File: config.mk
export PLATFORM = asap7
export DESIGN_NAME = pipe_adder
export DESIGN_NICKNAME = d
export VERILOG_FILES = /design/src/rtl/pipe_adder.sv
export SDC_FILE = /design/constraint.sdc
export NUM_CORES = 1
export LEC_CHECK = 0
export BUFFER_PORTS_ARGS = -buffer_cell BUFx2_ASAP7_75t_R
export CAP_MARGIN = 20
export CORE_MARGIN = 2
export CORE_UTILIZATION = 40
export CORNER = BC
export DETAILED_ROUTE_END_ITERATION = 10
export GPL_ROUTABILITY_DRIVEN = 0
export SKIP_LAST_GASP = 1
export SLEW_MARGIN = 20
export SYNTH_ARGS = -nofsm -noshare
export SYNTH_HDL_FRONTEND = slang
export SYNTH_SLANG_ARGS = --single-unit
File: constraint.sdc
# times in ps, capacitances in fF
create_clock -name clk -period 610 [get_ports clk]
set_input_delay 61 -clock clk [delete_from_list [all_inputs] [get_ports clk]]
set_output_delay 61 -clock clk [all_outputs]
set_load 2 [all_outputs]
File: src/rtl/pipe_adder.sv
// -----------------------------------------------------------------------------
// pipe_adder -- pipelined add/subtract unit with valid/ready handshakes.
//
// The WIDTH-bit operation is split into STAGES chunks of CW = WIDTH/STAGES
// bits. Stage k adds chunk k using the carry registered by stage k-1, so no
// combinational carry chain is longer than CW bits. The last stage's
// registers drive the outputs directly, giving a latency of STAGES cycles.
//
// Parameters
//   WIDTH     operand/result width in bits (>= 2)
//   STAGES    pipeline depth; WIDTH must be a multiple of STAGES
// Ports
//   clk       rising-edge clock
//   rst       asynchronous active-high reset
//   in_valid  operand set on a/b/sub/cin is valid
//   in_ready  pipeline can accept an operand set this cycle
//   a, b      operands
//   sub       0 = a + b + cin, 1 = a - b - cin
//   cin       carry-in (add) or borrow-in (subtract)
//   out_valid result on sum/cout/ovf is valid
//   out_ready downstream accepts the result this cycle
//   sum       result
//   cout      raw carry out of the MSB (1 = no borrow when subtracting)
//   ovf       two's-complement signed overflow
// -----------------------------------------------------------------------------
module pipe_adder #(
  parameter int WIDTH  = 16,
  parameter int STAGES = 4
) (
  input  logic             clk,
  input  logic             rst,
  input  logic             in_valid,
  output logic             in_ready,
  input  logic [WIDTH-1:0] a,
  input  logic [WIDTH-1:0] b,
  input  logic             sub,
  input  logic             cin,
  output logic             out_valid,
  input  logic             out_ready,
  output logic [WIDTH-1:0] sum,
  output logic             cout,
  output logic             ovf
);

  localparam int CW = WIDTH / STAGES;

  logic             adv;
  logic [WIDTH-1:0] b_eff;
  logic             cin_eff;
  logic             ovf_q;

  // Registered state of every stage, exposed so stage k can read stage k-1.
  logic             st_valid [STAGES];
  logic             st_carry [STAGES];
  logic [WIDTH-1:0] st_sum   [STAGES];
  logic [WIDTH-1:0] st_a     [STAGES];
  logic [WIDTH-1:0] st_b     [STAGES];

  // The whole pipeline moves as one: it advances whenever the output slot is
  // empty or being drained, otherwise every stage holds.
  assign adv      = !st_valid[STAGES-1] || out_ready;
  assign in_ready = adv;

  // Subtraction is a + ~b + ~cin, so a borrow-in becomes a missing carry-in.
  assign b_eff   = sub ? ~b : b;
  assign cin_eff = sub ? ~cin : cin;

  genvar gi;
  generate
    for (gi = 0; gi < STAGES; gi++) begin : g_stage
      logic             in_v;
      logic             in_c;
      logic [WIDTH-1:0] in_a;
      logic [WIDTH-1:0] in_b;
      logic [WIDTH-1:0] in_s;
      logic [CW:0]      add_w;

      logic             valid_d, valid_q;
      logic             carry_d, carry_q;
      logic [WIDTH-1:0] sum_d,   sum_q;
      logic [WIDTH-1:0] a_d,     a_q;
      logic [WIDTH-1:0] b_d,     b_q;

      if (gi == 0) begin : g_head
        assign in_v = in_valid;
        assign in_c = cin_eff;
        assign in_a = a;
        assign in_b = b_eff;
        assign in_s = '0;
      end else begin : g_link
        assign in_v = st_valid[gi-1];
        assign in_c = st_carry[gi-1];
        assign in_a = st_a[gi-1];
        assign in_b = st_b[gi-1];
        assign in_s = st_sum[gi-1];
      end

      // Operands are shifted right by CW after each stage, so the chunk to
      // add is always in the low CW bits of whatever arrives here.
      assign add_w = {1'b0, in_a[CW-1:0]} + {1'b0, in_b[CW-1:0]} + {{CW{1'b0}}, in_c};

      // The partial sum is shifted right as new chunks enter at the top;
      // after the final stage every chunk sits in its proper position.
      assign valid_d = in_v;
      assign carry_d = add_w[CW];
      assign sum_d   = (in_s >> CW) | (WIDTH'(add_w[CW-1:0]) << (WIDTH - CW));
      assign a_d     = in_a >> CW;
      assign b_d     = in_b >> CW;

      always_ff @(posedge clk or posedge rst) begin
        if (rst) begin
          valid_q <= 1'b0;
          carry_q <= 1'b0;
          sum_q   <= '0;
          a_q     <= '0;
          b_q     <= '0;
        end else if (adv) begin
          valid_q <= valid_d;
          carry_q <= carry_d;
          sum_q   <= sum_d;
          a_q     <= a_d;
          b_q     <= b_d;
        end
      end

      assign st_valid[gi] = valid_q;
      assign st_carry[gi] = carry_q;
      assign st_sum[gi]   = sum_q;
      assign st_a[gi]     = a_q;
      assign st_b[gi]     = b_q;

      // The final stage adds the top chunk, whose MSBs are the sign bits of
      // a and of the effective b, so overflow is resolved right here.
      if (gi == STAGES - 1) begin : g_tail
        logic ovf_d;

        assign ovf_d = (in_a[CW-1] == in_b[CW-1]) && (add_w[CW-1] != in_a[CW-1]);

        always_ff @(posedge clk or posedge rst) begin
          if (rst) begin
            ovf_q <= 1'b0;
          end else if (adv) begin
            ovf_q <= ovf_d;
          end
        end
      end
    end
  endgenerate

  assign out_valid = st_valid[STAGES-1];
  assign sum       = st_sum[STAGES-1];
  assign cout      = st_carry[STAGES-1];
  assign ovf       = ovf_q;

endmodule

# Word-level counts from Yosys, hierarchy flattened
# Cells that the tools add are included.
# word_totals
reg_bits,109
word_cells,39
# op_classes
eq_ne,2
bitwise,5
n_addsub,8
muxes,2
reduce_logical,3
# ops
op,n
$or 12x16->16,3
$add 4x4->5,4
$add 5x1->5,4
$mux 16,1
$not 16->16,1
$eq 1x1->1,1
$logic_and 1x1->1,1
$logic_not 1->1,1
$logic_or 1x1->1,1
$mux 1,1
$ne 1x1->1,1
$not 1->1,1

# Depth between registers and ports, before layout
# Gate-level depths: netlist of the first run.
# depth
ltp_word,4
depth_mapped,9
mapped_depth_nobuf,8

# Worst setup path before layout of the first run
# OpenSTA, ideal clock, no wires.
# synth_timing
path_kind,input to register
from,in sub
to,reg g_stage[0].sum_q[14]
arrival_time_ps,246.5
setup_slack_ps,348.8
n_path_buf,2
path_stages,8
setup_ps,14.7
path_cell_list,BUFx6f BUFx2 XNOR2x2 FAx1 FAx1 XOR2x2 XNOR2x2 AO21x1
# synth_between
elab_chain_len,3
word_cells_on_any_way,4
# synth_rtl
element,line,text
start: declaration,36,"input logic sub,"
$mux 16,65,assign b_eff = sub ? ~b : b;
$add 4x4->5,100,"assign add_w = {1'b0, in_a[CW-1:0]} + {1'b0, in_b[CW-1:0]} + {{CW{1'b0}}, in_c};"
$add 5x1->5 *,100,
end signal: assignment,120,sum_q <= sum_d;
end: declaration,80,"logic [WIDTH-1:0] sum_d, sum_q;"
# Every way passes the cells marked *; elsewhere a longest branch is shown, timed or not.
# A chain may end at the register's enable or synchronous reset.

# Worst setup path in the final report of the first run
# layout_timing
from,"reg g_stage[3].valid_q, in the netlist out_valid"
to,out in_ready
# layout_between
elab_chain_len,2
# layout_rtl
element,line,text
start: declaration,78,"logic valid_d, valid_q;"
start signal: assignment,118,valid_q <= valid_d;
$logic_not 1->1,61,assign adv = !st_valid[STAGES-1] || out_ready;
$logic_or 1x1->1,61,
end: declaration,33,"output logic in_ready,"
# No other way between the ends.

==> impl_metrics.xml, run 1 <==
<?xml version="1.0" encoding="UTF-8"?>
<metrics>
  <group name="status">
    <metric name="run_status" unit="">finished clean</metric>
  </group>
  <group name="timing">
    <metric name="setup_violations" unit="">0</metric>
    <metric name="final-hold-violation-count" unit="">0</metric>
    <metric name="report.final.slew_viol_count" unit="">0</metric>
    <metric name="achievable-frequency" unit="GHz">2.62</metric>
    <metric name="tightest_slew" unit="ps">263</metric>
    <metric name="finalClockSkew" unit="ps">2.94</metric>
    <metric name="rsz0062_at_grt" unit="">no</metric>
    <metric name="fin_crit" unit="ps">382</metric>
    <metric name="period_share" unit="%">62.6</metric>
    <metric name="final.setup.tns" unit="ps">0</metric>
    <metric name="relSlewSlack" unit="%">18.0</metric>
  </group>
  <group name="yosys">
    <metric name="synth_simple_gate_area_share" unit="%">13.3</metric>
    <metric name="synth_sequential_area_ratio" unit="%">54.4</metric>
    <metric name="postSynthRegisterBits" unit="">97</metric>
    <metric name="synth_comb_area_leader" unit="">compound AO/OA/AOI/OAI gates</metric>
    <metric name="yosys.cell_types.count" unit="">25</metric>
    <metric name="postSynthCellCount" unit="">412</metric>
    <metric name="synth-adder-area-share" unit="%">5.07</metric>
    <metric name="yosysWarningCount" unit="">1</metric>
    <metric name="synth_compound_area_share" unit="%">15.4</metric>
    <metric name="synth.cell_area" unit="um2">67.5</metric>
    <metric name="syn_area_per_cell" unit="um2">0.164</metric>
    <metric name="area_share_of_xor_xnor_cells_in_the_synthesized_design" unit="%">6.22</metric>
  </group>
  <group name="worst_setup_path">
    <metric name="critical-path-top-delay-family" unit="">buffers and inverters</metric>
    <metric name="crit_path_max_incr_delay" unit="ps">59</metric>
    <metric name="crit_path_arrival_time" unit="ps">321</metric>
    <metric name="cp_num_cells" unit="">4</metric>
    <metric name="critical_path.endpoint_type" unit="">primary output</metric>
    <metric name="path_cells" unit="">NOR2x1 -&gt; BUFx3 -&gt; INVx4 -&gt; BUFx2</metric>
    <metric name="critPathKind" unit="">reg -&gt; out</metric>
    <metric name="worst_path_max_delay_cell" unit="">INVx4_ASAP7_75t_R</metric>
    <metric name="critical_path_buf_inv_count" unit="">3</metric>
    <metric name="rr_worst_depth" unit="">5</metric>
    <metric name="worst_setup_path_start_kind" unit="">register</metric>
    <metric name="critical_path.max_fanout" unit="">98</metric>
    <metric name="worst_ep_required_time" unit="ps">549</metric>
  </group>
  <group name="finish">
    <metric name="nets" unit="">605</metric>
    <metric name="num_antenna_cells" unit="">0</metric>
    <metric name="post-route-cell-area" unit="um2">78.8</metric>
    <metric name="proportion_of_layout_cells_with_a_drive_suffix_above_1" unit="%">32.3</metric>
    <metric name="areaGrowthSynthToFinish" unit="%">16.6</metric>
    <metric name="final_cell_mix" unit="">97 x DFFASRHQNx1_ASAP7_75t_R, 97 x TIEHIx1_ASAP7_75t_R, 59 x BUFx2_ASAP7_75t_R</metric>
  </group>
  <group name="global_route">
    <metric name="grt_overflow" unit="">0</metric>
    <metric name="first_global_vias" unit="">3483</metric>
    <metric name="global_route.peak_usage_layer" unit="">M2</metric>
    <metric name="grt_pass1_wl" unit="um">1760</metric>
    <metric name="m2_layer_usage_reported_by_global_route" unit="%">11.1</metric>
    <metric name="grt_start_max_net_pins" unit="">99</metric>
    <metric name="globalRoutem3Util" unit="%">8.19</metric>
    <metric name="grt.total_usage" unit="%">4.73</metric>
    <metric name="globalRoutem4Util" unit="%">1.87</metric>
  </group>
  <group name="power_and_ir_drop">
    <metric name="power.density_cell_area" unit="nW/um2">13300</metric>
    <metric name="report.power.total" unit="mW">1.05</metric>
    <metric name="maximum_ir_drop_on_the_vdd_rail" unit="V">0.00222</metric>
    <metric name="p_leak" unit="nW">36.3</metric>
  </group>
  <group name="clock_network">
    <metric name="post_cts_resized" unit="">0</metric>
    <metric name="cts_setup_buffers" unit="">0</metric>
    <metric name="cts_buffer_depth" unit="">2</metric>
    <metric name="worst_skew_pair.late_latency" unit="ps">48</metric>
    <metric name="clockRootBuffer" unit="">BUFx4_ASAP7_75t_R</metric>
    <metric name="cts-hold-fix-buffers" unit="">0</metric>
    <metric name="cts_inserted_buffers" unit="">9</metric>
    <metric name="clock-sinks" unit="">97</metric>
    <metric name="clk_pin_slew_worst_setup_hold_paths" unit="ps">21</metric>
    <metric name="cts_tree" unit="">built</metric>
    <metric name="h-tree-depth" unit="">3</metric>
  </group>
  <group name="worst_hold_path">
    <metric name="worstHoldPathCells" unit="">2</metric>
    <metric name="class_of_the_worst_hold_path" unit="">in -&gt; reg</metric>
  </group>
  <group name="route">
    <metric name="vias" unit="">3721</metric>
    <metric name="drt.antenna.violating_nets" unit="">0</metric>
    <metric name="drt-initial-drc-count" unit="">112</metric>
    <metric name="drt-total-wl" unit="um">1070</metric>
    <metric name="via_per_inst" unit="">5.69</metric>
    <metric name="drc_errors" unit="">0</metric>
    <metric name="detailedRoute.firstPassIterationCount" unit="">4</metric>
    <metric name="post_drt_wl_per_cell" unit="um">1.63</metric>
  </group>
  <group name="job">
    <metric name="max-cap-violations" unit="">0</metric>
  </group>
  <group name="die">
    <metric name="io_pins" unit="">58</metric>
    <metric name="start_util" unit="%">41.2</metric>
    <metric name="core" unit="um2">164</metric>
    <metric name="fp.dieArea" unit="um2">289</metric>
    <metric name="placementRows" unit="">47</metric>
    <metric name="die_w" unit="um">17.0</metric>
    <metric name="die_h" unit="um">17.0</metric>
  </group>
  <group name="placement">
    <metric name="dpl-instance-area" unit="um2">77.2</metric>
    <metric name="io_buffer_count" unit="">57</metric>
    <metric name="dp.final_hpwl" unit="um">743</metric>
  </group>
</metrics>
==> state kept, by name, indices dropped and copies added, names as in the netlist <==
signal and count:
cout 1, g_stage.a_q 24, g_stage.b_q 24, g_stage.carry_q 3, g_stage.sum_q 24, g_stage.valid_q 3, out_valid 1, ovf 1
sum 16
==> stage by stage <==
stage / setup WS (ps) / utilization (%) / hold WS, ps / cells
6_report: 228 / 48.1 / 22.7 / 654
5_1_grt: 226 / 48.1 / 18.8 / 654
4_1_cts: 262 / 48.1 / 20.4 / 654
3_5_place_dp: 284 / 47.1 / 37.0 / 639
3_3_place_gp: 284 / 47.1 / 36.4 / 639
2_1_floorplan: 349 / - / 35.6 / 508
==> path summary, 6_finish.rpt <==
path,from,to,slack [ps]
worst min register to register,g_stage[0].sum_q[13],g_stage[1].sum_q[9],37
worst min-delay path,a[13],g_stage[0].a_q[9],23
worst max-delay path,out_valid,in_ready,228
min in group asynchronous,rst,sum[12],30
max in group asynchronous,rst,g_stage[1].valid_q,458
worst max register to register,out_valid,ovf,311
==> cell usage after synthesis <==
library cell | instances | area (um2)
AOI211x1_ASAP7_75t_R | 2 | 0.350
OA21x2_ASAP7_75t_R | 25 | 2.55
AO21x1_ASAP7_75t_R | 35 | 3.06
BUFx3_ASAP7_75t_R | 4 | 0.350
MAJx2_ASAP7_75t_R | 9 | 1.18
INVx2_ASAP7_75t_R | 2 | 0.117
DFFASRHQNx1_ASAP7_75t_R | 97 | 36.8
AND4x1_ASAP7_75t_R | 2 | 0.204
NAND2x1_ASAP7_75t_R | 27 | 2.36
INVx1_ASAP7_75t_R | 41 | 1.79
AND2x2_ASAP7_75t_R | 42 | 3.67
OR3x1_ASAP7_75t_R | 1 | 0.0875
AO221x1_ASAP7_75t_R | 1 | 0.146
BUFx2_ASAP7_75t_R | 18 | 1.31
BUFx6f_ASAP7_75t_R | 1 | 0.146
AO21x2_ASAP7_75t_R | 1 | 0.102
XNOR2x2_ASAP7_75t_R | 9 | 1.44
XOR2x1_ASAP7_75t_R | 2 | 0.350
OR2x2_ASAP7_75t_R | 2 | 0.175
TIEHIx1_ASAP7_75t_R | 1 | 0.0437
FAx1_ASAP7_75t_R | 11 | 2.25
AOI21x1_ASAP7_75t_R | 35 | 4.08
XOR2x2_ASAP7_75t_R | 15 | 2.41
NOR2x1_ASAP7_75t_R | 28 | 2.45
AO22x1_ASAP7_75t_R | 1 | 0.131
==> cell families after synthesis <==
logic type | count (synthesis)
AO/OA/AOI/OAI | 100
other | 1
flip-flops | 97
AND/OR/NAND/NOR | 102
XOR/XNOR | 26
adder cells (fa/ha/maj) | 20
buffers and inverters | 66
==> worst reg2reg max path, delay by kind of cell (launching register included) <==
| family | cells | stage delay, ps |
|---|---|---|
| flip-flops | 1 | 47 |
| AO/OA/AOI/OAI | 1 | 16 |
| AND/OR/NAND/NOR | 2 | 115 |
| buffers and inverters | 2 | 108 |
==> power breakdown <==
group	leakage, nW	switching [mW]	internal (mW)
registers	11.6	0.0728	0.392
clock network	1.19	0.0764	0.0561
logic	23.5	0.216	0.237
==> layer usage <==
| layer | wire length (um) | part of all wire (%) |
|---|---|---|
| M2 | 453 | 43 |
| M3 | 481 | 45 |
| M4 | 73 | 6.9 |
| M5 | 56 | 5.3 |
| M6 | 0 | 0 |
| M7 | 0 | 0 |
==> area by class of cell <==
cell class	instances	area (um2)
Clock inverter	2	0.160
Clock buffer	13	1.41
Sequential cell	97	36.8
Tap cell	94	2.74
Multi-Input combinational cell	248	27.0
Fill cell	851	85.0
Tie cell	97	4.24
Timing Repair Buffer	60	4.48
Inverter	43	1.95
(Power assumes the default switching activity.)
==> run 2: changes to the inputs <==
==> constraint.sdc (replaced) <==
# times in ps, capacitances in fF
create_clock -name clk -period 320 [get_ports clk]
set_input_delay 32 -clock clk [delete_from_list [all_inputs] [get_ports clk]]
set_output_delay 32 -clock clk [all_outputs]
set_load 2 [all_outputs]
==> run 2 against run 1 <==
Count of clock-buffer cells in the layout fell by 1. Final area rose by 1.9%. First-iteration DRC count rose by 12%. Power rose by 91%. Routed wire length rose by 1.7%. Setup slack got worse by 130 ps. Clock skew barely moved. Register-to-register slack got worse by 210 ps. Clock power rose by 99%. Global-route usage rose by 0.13 points. Utilization rose by 0.89 points. Highest routed layer unchanged.
==> impl_metrics.xml, run 2 (synthesis results as in run 1) <==
<?xml version="1.0" encoding="UTF-8"?>
<metrics>
  <group name="route">
    <metric name="drt-total-wl" unit="um">1080</metric>
    <metric name="drt.antenna.violating_nets" unit="">0</metric>
    <metric name="post_drt_wl_per_cell" unit="um">1.62</metric>
    <metric name="via_per_inst" unit="">5.71</metric>
    <metric name="drc_errors" unit="">0</metric>
    <metric name="vias" unit="">3820</metric>
    <metric name="drt-initial-drc-count" unit="">125</metric>
    <metric name="detailedRoute.firstPassIterationCount" unit="">3</metric>
  </group>
  <group name="power_and_ir_drop">
    <metric name="power.density_cell_area" unit="nW/um2">25100</metric>
    <metric name="maximum_ir_drop_on_the_vdd_rail" unit="V">0.00553</metric>
    <metric name="report.power.total" unit="mW">2.01</metric>
    <metric name="clock_power_share" unit="%">13.2</metric>
    <metric name="seq_power_share" unit="%">44.0</metric>
    <metric name="power.net_switching" unit="mW">0.698</metric>
    <metric name="intPower" unit="mW">1.31</metric>
    <metric name="relative_contribution_of_combinational_cells_to_total_power" unit="%">42.8</metric>
    <metric name="switching_share" unit="%">34.7</metric>
    <metric name="p_leak" unit="nW">37.4</metric>
  </group>
  <group name="finish">
    <metric name="proportion_of_layout_cells_with_a_drive_suffix_above_1" unit="%">34.1</metric>
    <metric name="biggestRegsByFlops" unit="">g_stage.a_q x24, g_stage.b_q x24, g_stage.sum_q x24</metric>
    <metric name="layout.filler_cells" unit="">865</metric>
    <metric name="areaGrowthSynthToFinish" unit="%">18.8</metric>
    <metric name="final_core_util" unit="%">49.0</metric>
    <metric name="final-instance-count-excl-fill" unit="">669</metric>
    <metric name="post-route-cell-area" unit="um2">80.2</metric>
    <metric name="final_cell_mix" unit="">97 x DFFASRHQNx1_ASAP7_75t_R, 97 x TIEHIx1_ASAP7_75t_R, 70 x BUFx2_ASAP7_75t_R</metric>
    <metric name="num_antenna_cells" unit="">0</metric>
    <metric name="nets" unit="">621</metric>
  </group>
  <group name="global_route">
    <metric name="grt_overflow" unit="">0</metric>
    <metric name="first_global_vias" unit="">3659</metric>
    <metric name="grt_start_max_net_pins" unit="">49</metric>
    <metric name="grt_pass1_wl" unit="um">1820</metric>
    <metric name="grt.total_usage" unit="%">4.86</metric>
  </group>
  <group name="worst_setup_path">
    <metric name="critical-path-top-delay-family" unit="">adder cells</metric>
    <metric name="worst_path_max_delay_cell" unit="">DFFASRHQNx1_ASAP7_75t_R</metric>
    <metric name="rr_startpoint" unit="">g_stage[2].b_q[0]</metric>
    <metric name="worst_setup_path_start_kind" unit="">register</metric>
    <metric name="critical_path.endpoint_type" unit="">register</metric>
    <metric name="critical_path_buf_inv_count" unit="">2</metric>
    <metric name="worst_ep_required_time" unit="ps">355</metric>
    <metric name="critPathKind" unit="">reg -&gt; reg</metric>
    <metric name="crit_path_max_incr_delay" unit="ps">41</metric>
    <metric name="crit_path_arrival_time" unit="ps">256</metric>
    <metric name="worstSetupStartpoint" unit="">g_stage[2].b_q[0]</metric>
    <metric name="path_cells" unit="">INVx1 -&gt; FAx1 -&gt; MAJx2 -&gt; MAJx2 -&gt; INVx2 -&gt; FAx1 -&gt; NAND2x1 -&gt; OA21x2</metric>
    <metric name="critical_path.max_fanout" unit="">2</metric>
  </group>
  <group name="placement">
    <metric name="dp.final_hpwl" unit="um">768</metric>
    <metric name="io_buffer_count" unit="">57</metric>
    <metric name="dpl-instance-area" unit="um2">77.6</metric>
    <metric name="placed_cells_incl_taps" unit="">642</metric>
    <metric name="detailedPlace.worstSlack" unit="ps">78.1</metric>
  </group>
  <group name="timing">
    <metric name="finalClockSkew" unit="ps">2.90</metric>
    <metric name="worst_slack" unit="ps">98.9</metric>
    <metric name="holdWs" unit="ps">6.10</metric>
    <metric name="achievable-frequency" unit="GHz">4.52</metric>
    <metric name="relSlewSlack" unit="%">50.4</metric>
    <metric name="final.setup.tns" unit="ps">0</metric>
    <metric name="final-hold-violation-count" unit="">0</metric>
    <metric name="tightest_slew" unit="ps">159</metric>
    <metric name="setup_violations" unit="">0</metric>
    <metric name="period_share" unit="%">69.1</metric>
    <metric name="rsz0062_at_grt" unit="">no</metric>
    <metric name="report.final.slew_viol_count" unit="">0</metric>
    <metric name="fin_crit" unit="ps">221</metric>
  </group>
  <group name="clock_network">
    <metric name="cts_buffer_depth" unit="">2</metric>
    <metric name="clk_pin_slew_worst_setup_hold_paths" unit="ps">20</metric>
    <metric name="cts_inserted_buffers" unit="">9</metric>
    <metric name="cts_tree" unit="">built</metric>
    <metric name="clockRootBuffer" unit="">BUFx4_ASAP7_75t_R</metric>
    <metric name="worst_skew_pair.late_latency" unit="ps">48</metric>
    <metric name="clock-sinks" unit="">97</metric>
    <metric name="post_cts_resized" unit="">0</metric>
    <metric name="h-tree-depth" unit="">3</metric>
  </group>
  <group name="status">
    <metric name="run_status" unit="">finished clean</metric>
  </group>
  <group name="die">
    <metric name="core" unit="um2">164</metric>
    <metric name="start_util" unit="%">41.2</metric>
    <metric name="die_h" unit="um">17.0</metric>
    <metric name="io_pins" unit="">58</metric>
    <metric name="fp.dieArea" unit="um2">289</metric>
    <metric name="placementRows" unit="">47</metric>
    <metric name="die_w" unit="um">17.0</metric>
  </group>
  <group name="worst_hold_path">
    <metric name="hold_path_startpoint" unit="">a[15]</metric>
    <metric name="class_of_the_worst_hold_path" unit="">in -&gt; reg</metric>
  </group>
  <group name="job">
    <metric name="max-cap-violations" unit="">0</metric>
  </group>
</metrics>
run 2: changes by cell type in the layout (fill, tap and decap cells not counted), sizes merged:
cell	change
BUF	+15
run 2: layer usage:
layer	GRT usage [%]	up-vias	wire, um	part of all wire, %
M1	-	1488	-	-
M5	2.50	0	62	5.7
M2	11.4	2144	453	42
M6	0	0	0	0
M3	8.31	146	470	43
M7	0	-	0	0
M4	1.99	42	96	8.9
run 2: worst min-delay path: stages:
cell                delay [ps]
BUFx2_ASAP7_75t_R           10
BUFx2_ASAP7_75t_R           12
AO21x1_ASAP7_75t_R          14
run 2: power by group through the flow:
| stage | sequential, mW | clock, mW | combinational (mW) |
|---|---|---|---|
| 2_1_floorplan | 0.891 | 0 | 0.757 |
| 3_3_place_gp | 0.900 | 0 | 0.858 |
| 3_5_place_dp | 0.903 | 0 | 0.867 |
| 4_1_cts | 0.888 | 0.271 | 0.873 |
| 5_1_grt | 0.898 | 0.285 | 0.913 |
| 6_report | 0.885 | 0.265 | 0.862 |
run 2: final cells by class:
cell class              instances  area, um2  share of cell area (%)
flip-flops and latches         97       36.8                    45.8
multi-input cells             248       27.0                    33.7
repair buffers                 76       5.86                    7.31
tie cells                      97       4.24                    5.29
well taps                      94       2.74                    3.42
inverters                      43       1.95                    2.44
clock buffers                  12       1.50                    1.87
clock inverters                 2      0.146                   0.182
run 2: what timing repair did:
item / CTS / global route
setup buffers: 0 / 0
hold endpoints to repair: 13 / 0
hold buffers: 13 / 0
run 2: worst paths after layout:
check                                      end  slack (ps)  cells after the start
min                         g_stage[0].a_q[11]           6                      3
max in group asynchronous    g_stage[0].b_q[6]         223                      3
max                                    sum[15]          99                      8
min reg2reg                g_stage[1].sum_q[9]          36                      1
min in group asynchronous               sum[5]          10                      2
max reg2reg                            sum[15]          99                      8
==> run 3: changes to the inputs <==
--- a/config.mk
+++ b/config.mk
@@ -5,6 +5,7 @@
 export SDC_FILE = /design/constraint.sdc
 export NUM_CORES = 1
 export LEC_CHECK = 0
+export ABC_AREA = 1
 export BUFFER_PORTS_ARGS = -buffer_cell BUFx2_ASAP7_75t_R
 export CAP_MARGIN = 20
 export CORE_MARGIN = 2
==> constraint.sdc (replaced) <==
# times in ps, capacitances in fF
create_clock -name clk -period 215 [get_ports clk]
set_input_delay 21.5 -clock clk [delete_from_list [all_inputs] [get_ports clk]]
set_output_delay 21.5 -clock clk [all_outputs]
set_load 2 [all_outputs]
==> run 3 against run 2 <==
Global-route usage increased by 0.22 points. Clock skew grew 0.54 ps. Largest cell class unchanged. Setup slack worse by 89 ps. Critical endpoint unchanged. Largest power group is now combinational cells.
==> impl_metrics.xml, run 3 <==
<?xml version="1.0" encoding="UTF-8"?>
<metrics>
  <group name="status">
    <metric name="run_status" unit="">finished clean</metric>
  </group>
  <group name="yosys">
    <metric name="synth_top_cell_area_share" unit="%">54.5</metric>
    <metric name="yosysMostFrequentCell" unit="">DFFASRHQNx1_ASAP7_75t_R</metric>
    <metric name="postSynthCellCount" unit="">427</metric>
    <metric name="yosysWarningCount" unit="">1</metric>
    <metric name="syn_area_per_cell" unit="um2">0.158</metric>
    <metric name="synth.cell_area" unit="um2">67.4</metric>
    <metric name="synth_top_area_cell" unit="">DFFASRHQNx1_ASAP7_75t_R</metric>
    <metric name="synth_sequential_area_ratio" unit="%">54.5</metric>
    <metric name="netlist_top_cells_area" unit="">DFFASRHQNx1_ASAP7_75t_R 55%, AO21x1_ASAP7_75t_R 12%, NOR2x1_ASAP7_75t_R 9.3%</metric>
    <metric name="ys_dominant_reg_cell" unit="">DFFASRHQNx1_ASAP7_75t_R</metric>
    <metric name="postSynthRegisterBits" unit="">97</metric>
    <metric name="yosys.cell_types.count" unit="">25</metric>
    <metric name="ys_top_cells_by_count" unit="">97 x DFFASRHQNx1_ASAP7_75t_R, 93 x AO21x1_ASAP7_75t_R, 72 x NOR2x1_ASAP7_75t_R, 53 x INVx1_ASAP7_75t_R, 20 x XOR2x2_ASAP7_75t_R</metric>
    <metric name="synth-async-reset-ratio" unit="%">100</metric>
  </group>
  <group name="worst_setup_path">
    <metric name="worst_path_max_delay_cell" unit="">DFFASRHQNx1_ASAP7_75t_R</metric>
    <metric name="critical-path-top-delay-family" unit="">adder cells</metric>
    <metric name="worst_setup_path_start_kind" unit="">register</metric>
    <metric name="critPathKind" unit="">reg -&gt; reg</metric>
    <metric name="r2r_end" unit="">sum[15]</metric>
    <metric name="critical_path.max_fanout" unit="">3</metric>
    <metric name="crit_path_arrival_time" unit="ps">240</metric>
    <metric name="critical_path_buf_inv_count" unit="">3</metric>
    <metric name="rr_worst_depth" unit="">9</metric>
    <metric name="crit_path_max_incr_delay" unit="ps">48</metric>
    <metric name="register_to_register_path_setup_slack" unit="ps">10</metric>
    <metric name="worst_ep_required_time" unit="ps">250</metric>
    <metric name="rr_startpoint" unit="">g_stage[2].carry_q</metric>
    <metric name="critical_path.endpoint_type" unit="">register</metric>
    <metric name="path_cells" unit="">INVx2 -&gt; FAx1 -&gt; INVx1 -&gt; OA21x2 -&gt; OAI21x1 -&gt; INVx1 -&gt; FAx1 -&gt; NOR2x1 -&gt; AO21x1</metric>
  </group>
  <group name="timing">
    <metric name="period_share" unit="%">95.3</metric>
    <metric name="final.setup.tns" unit="ps">0</metric>
    <metric name="relSlewSlack" unit="%">68.3</metric>
    <metric name="setup_violations" unit="">0</metric>
    <metric name="fin_crit" unit="ps">205</metric>
    <metric name="finalClockSkew" unit="ps">3.45</metric>
    <metric name="tightest_slew" unit="ps">102</metric>
    <metric name="rsz0062_at_grt" unit="">yes</metric>
    <metric name="achievable-frequency" unit="GHz">4.88</metric>
    <metric name="report.final.slew_viol_count" unit="">0</metric>
    <metric name="final-hold-violation-count" unit="">0</metric>
  </group>
  <group name="die">
    <metric name="die_w" unit="um">17.0</metric>
    <metric name="placementRows" unit="">47</metric>
    <metric name="fp.dieArea" unit="um2">288</metric>
    <metric name="die_h" unit="um">17.0</metric>
    <metric name="io_pins" unit="">58</metric>
    <metric name="core" unit="um2">164</metric>
    <metric name="start_util" unit="%">41.2</metric>
  </group>
  <group name="global_route">
    <metric name="grt_pass1_wl" unit="um">1900</metric>
    <metric name="first_global_vias" unit="">3792</metric>
    <metric name="grt_start_max_net_pins" unit="">52</metric>
    <metric name="grt_overflow" unit="">0</metric>
    <metric name="grt.total_usage" unit="%">5.08</metric>
  </group>
  <group name="finish">
    <metric name="seq_area" unit="um2">36.8</metric>
    <metric name="final-instance-count-excl-fill" unit="">723</metric>
    <metric name="final_cell_mix" unit="">100 x BUFx2_ASAP7_75t_R, 97 x DFFASRHQNx1_ASAP7_75t_R, 97 x TIEHIx1_ASAP7_75t_R</metric>
    <metric name="proportion_of_layout_cells_with_a_drive_suffix_above_1" unit="%">27.5</metric>
    <metric name="multi_input_area" unit="um2">26.5</metric>
    <metric name="nets" unit="">673</metric>
    <metric name="areaGrowthSynthToFinish" unit="%">23.7</metric>
    <metric name="num_antenna_cells" unit="">0</metric>
    <metric name="mostFrequentLayoutCell" unit="">BUFx2_ASAP7_75t_R</metric>
    <metric name="biggestRegsByFlops" unit="">g_stage.a_q x24, g_stage.b_q x24, g_stage.sum_q x24</metric>
    <metric name="layout.filler_cells" unit="">866</metric>
  </group>
  <group name="route">
    <metric name="detailedRoute.firstPassIterationCount" unit="">3</metric>
    <metric name="vias" unit="">4071</metric>
    <metric name="drt-initial-drc-count" unit="">111</metric>
    <metric name="drt.antenna.violating_nets" unit="">0</metric>
    <metric name="drc_errors" unit="">0</metric>
    <metric name="post_drt_wl_per_cell" unit="um">1.56</metric>
    <metric name="via_per_inst" unit="">5.63</metric>
    <metric name="drt-total-wl" unit="um">1130</metric>
  </group>
  <group name="clock_network">
    <metric name="cts_tree" unit="">built</metric>
    <metric name="clock-sinks" unit="">97</metric>
    <metric name="clockRootBuffer" unit="">BUFx4_ASAP7_75t_R</metric>
    <metric name="worst_skew_pair.late_latency" unit="ps">49</metric>
    <metric name="clk_pin_slew_worst_setup_hold_paths" unit="ps">19</metric>
    <metric name="h-tree-depth" unit="">3</metric>
    <metric name="cts_buffer_depth" unit="">2</metric>
    <metric name="cts_inserted_buffers" unit="">9</metric>
  </group>
  <group name="power_and_ir_drop">
    <metric name="maximum_ir_drop_on_the_vdd_rail" unit="V">0.00821</metric>
    <metric name="power.density_cell_area" unit="nW/um2">37800</metric>
    <metric name="p_leak" unit="nW">36.4</metric>
  </group>
  <group name="placement">
    <metric name="placed_cells_incl_taps" unit="">664</metric>
    <metric name="io_buffer_count" unit="">57</metric>
    <metric name="dp.final_hpwl" unit="um">827</metric>
  </group>
  <group name="job">
    <metric name="max-cap-violations" unit="">0</metric>
  </group>
  <group name="worst_hold_path">
    <metric name="class_of_the_worst_hold_path" unit="">in -&gt; async</metric>
  </group>
</metrics>
[run 3: how the worst max path moves through the flow]
stage	startpoint	end	cells after the start
after floorplan	sub	g_stage[0].carry_q	7
after global placement	g_stage[2].carry_q	sum[15]	9
after detailed placement	g_stage[2].carry_q	sum[15]	9
after CTS	g_stage[2].carry_q	sum[15]	9
after global routing	g_stage[2].carry_q	sum[15]	9
final	g_stage[2].carry_q	sum[15]	9
[run 3: metal layers]
layer  GRT usage [%]  wire (um)
M7                 0          0
M5              1.70         31
M4              2.14        103
M2              12.8        514
M3              8.50        477
M6                 0          0
[run 3: cells by family after synthesis]
group                      synth area share [%]
buffers and inverters                      6.08
AOI/OAI and AO/OA                          17.2
xor gates and xnor gates                   6.51
adders and majority gates                  3.72
other                                    0.0649
and+or+nand+nor                            11.9
DFF                                        54.5
[run 3: stage by stage]
step / power, mW / setup WS (ps) / area, um2 / hold slack (ps) / util (%)
after detailed placement: 2.74 / 9.65 / 78.4 / 36.4 / 47.8
after CTS: 3.17 / 5.65 / 83.2 / 1.16 / 50.8
after floorplan: 2.52 / 11.4 / 71.6 / 24.4 / -
final: 3.16 / 10.0 / 83.4 / 1.58 / 50.9
after global routing: 3.29 / -0.632 / 83.4 / 0.731 / 50.9
after global placement: 2.73 / 11.6 / 78.4 / 36.2 / 47.8
[run 3: area by class of cell]
type / instances / area share (%)
Sequential cell: 97 / 44.1
Multi-Input combinational cell: 253 / 31.8
Timing Repair Buffer: 112 / 10.6
Tie cell: 97 / 5.09
Tap cell: 94 / 3.29
Inverter: 54 / 2.90
Clock buffer: 15 / 2.18
Clock inverter: 1 / 0.0874
[run 3: where the power goes]
part | total, mW | internal, mW | switching (mW)
Combinational | 1.42 | 0.710 | 0.709
Clock | 0.420 | 0.208 | 0.212
Sequential | 1.32 | 1.10 | 0.213
Total | 3.16 | 2.02 | 1.13
[run 3: what timing repair did]
action                                 4_1_cts  5_1_grt
hold buffers                                41        0
endpoints found under the hold margin       52        0
setup buffers                                0        2
resized for setup                            0        1
setup endpoints to repair                    0        1
[run 3: worst min-delay path, delay by kind of cell]
family	cells	cell delay [ps]
buf+inv	3	54
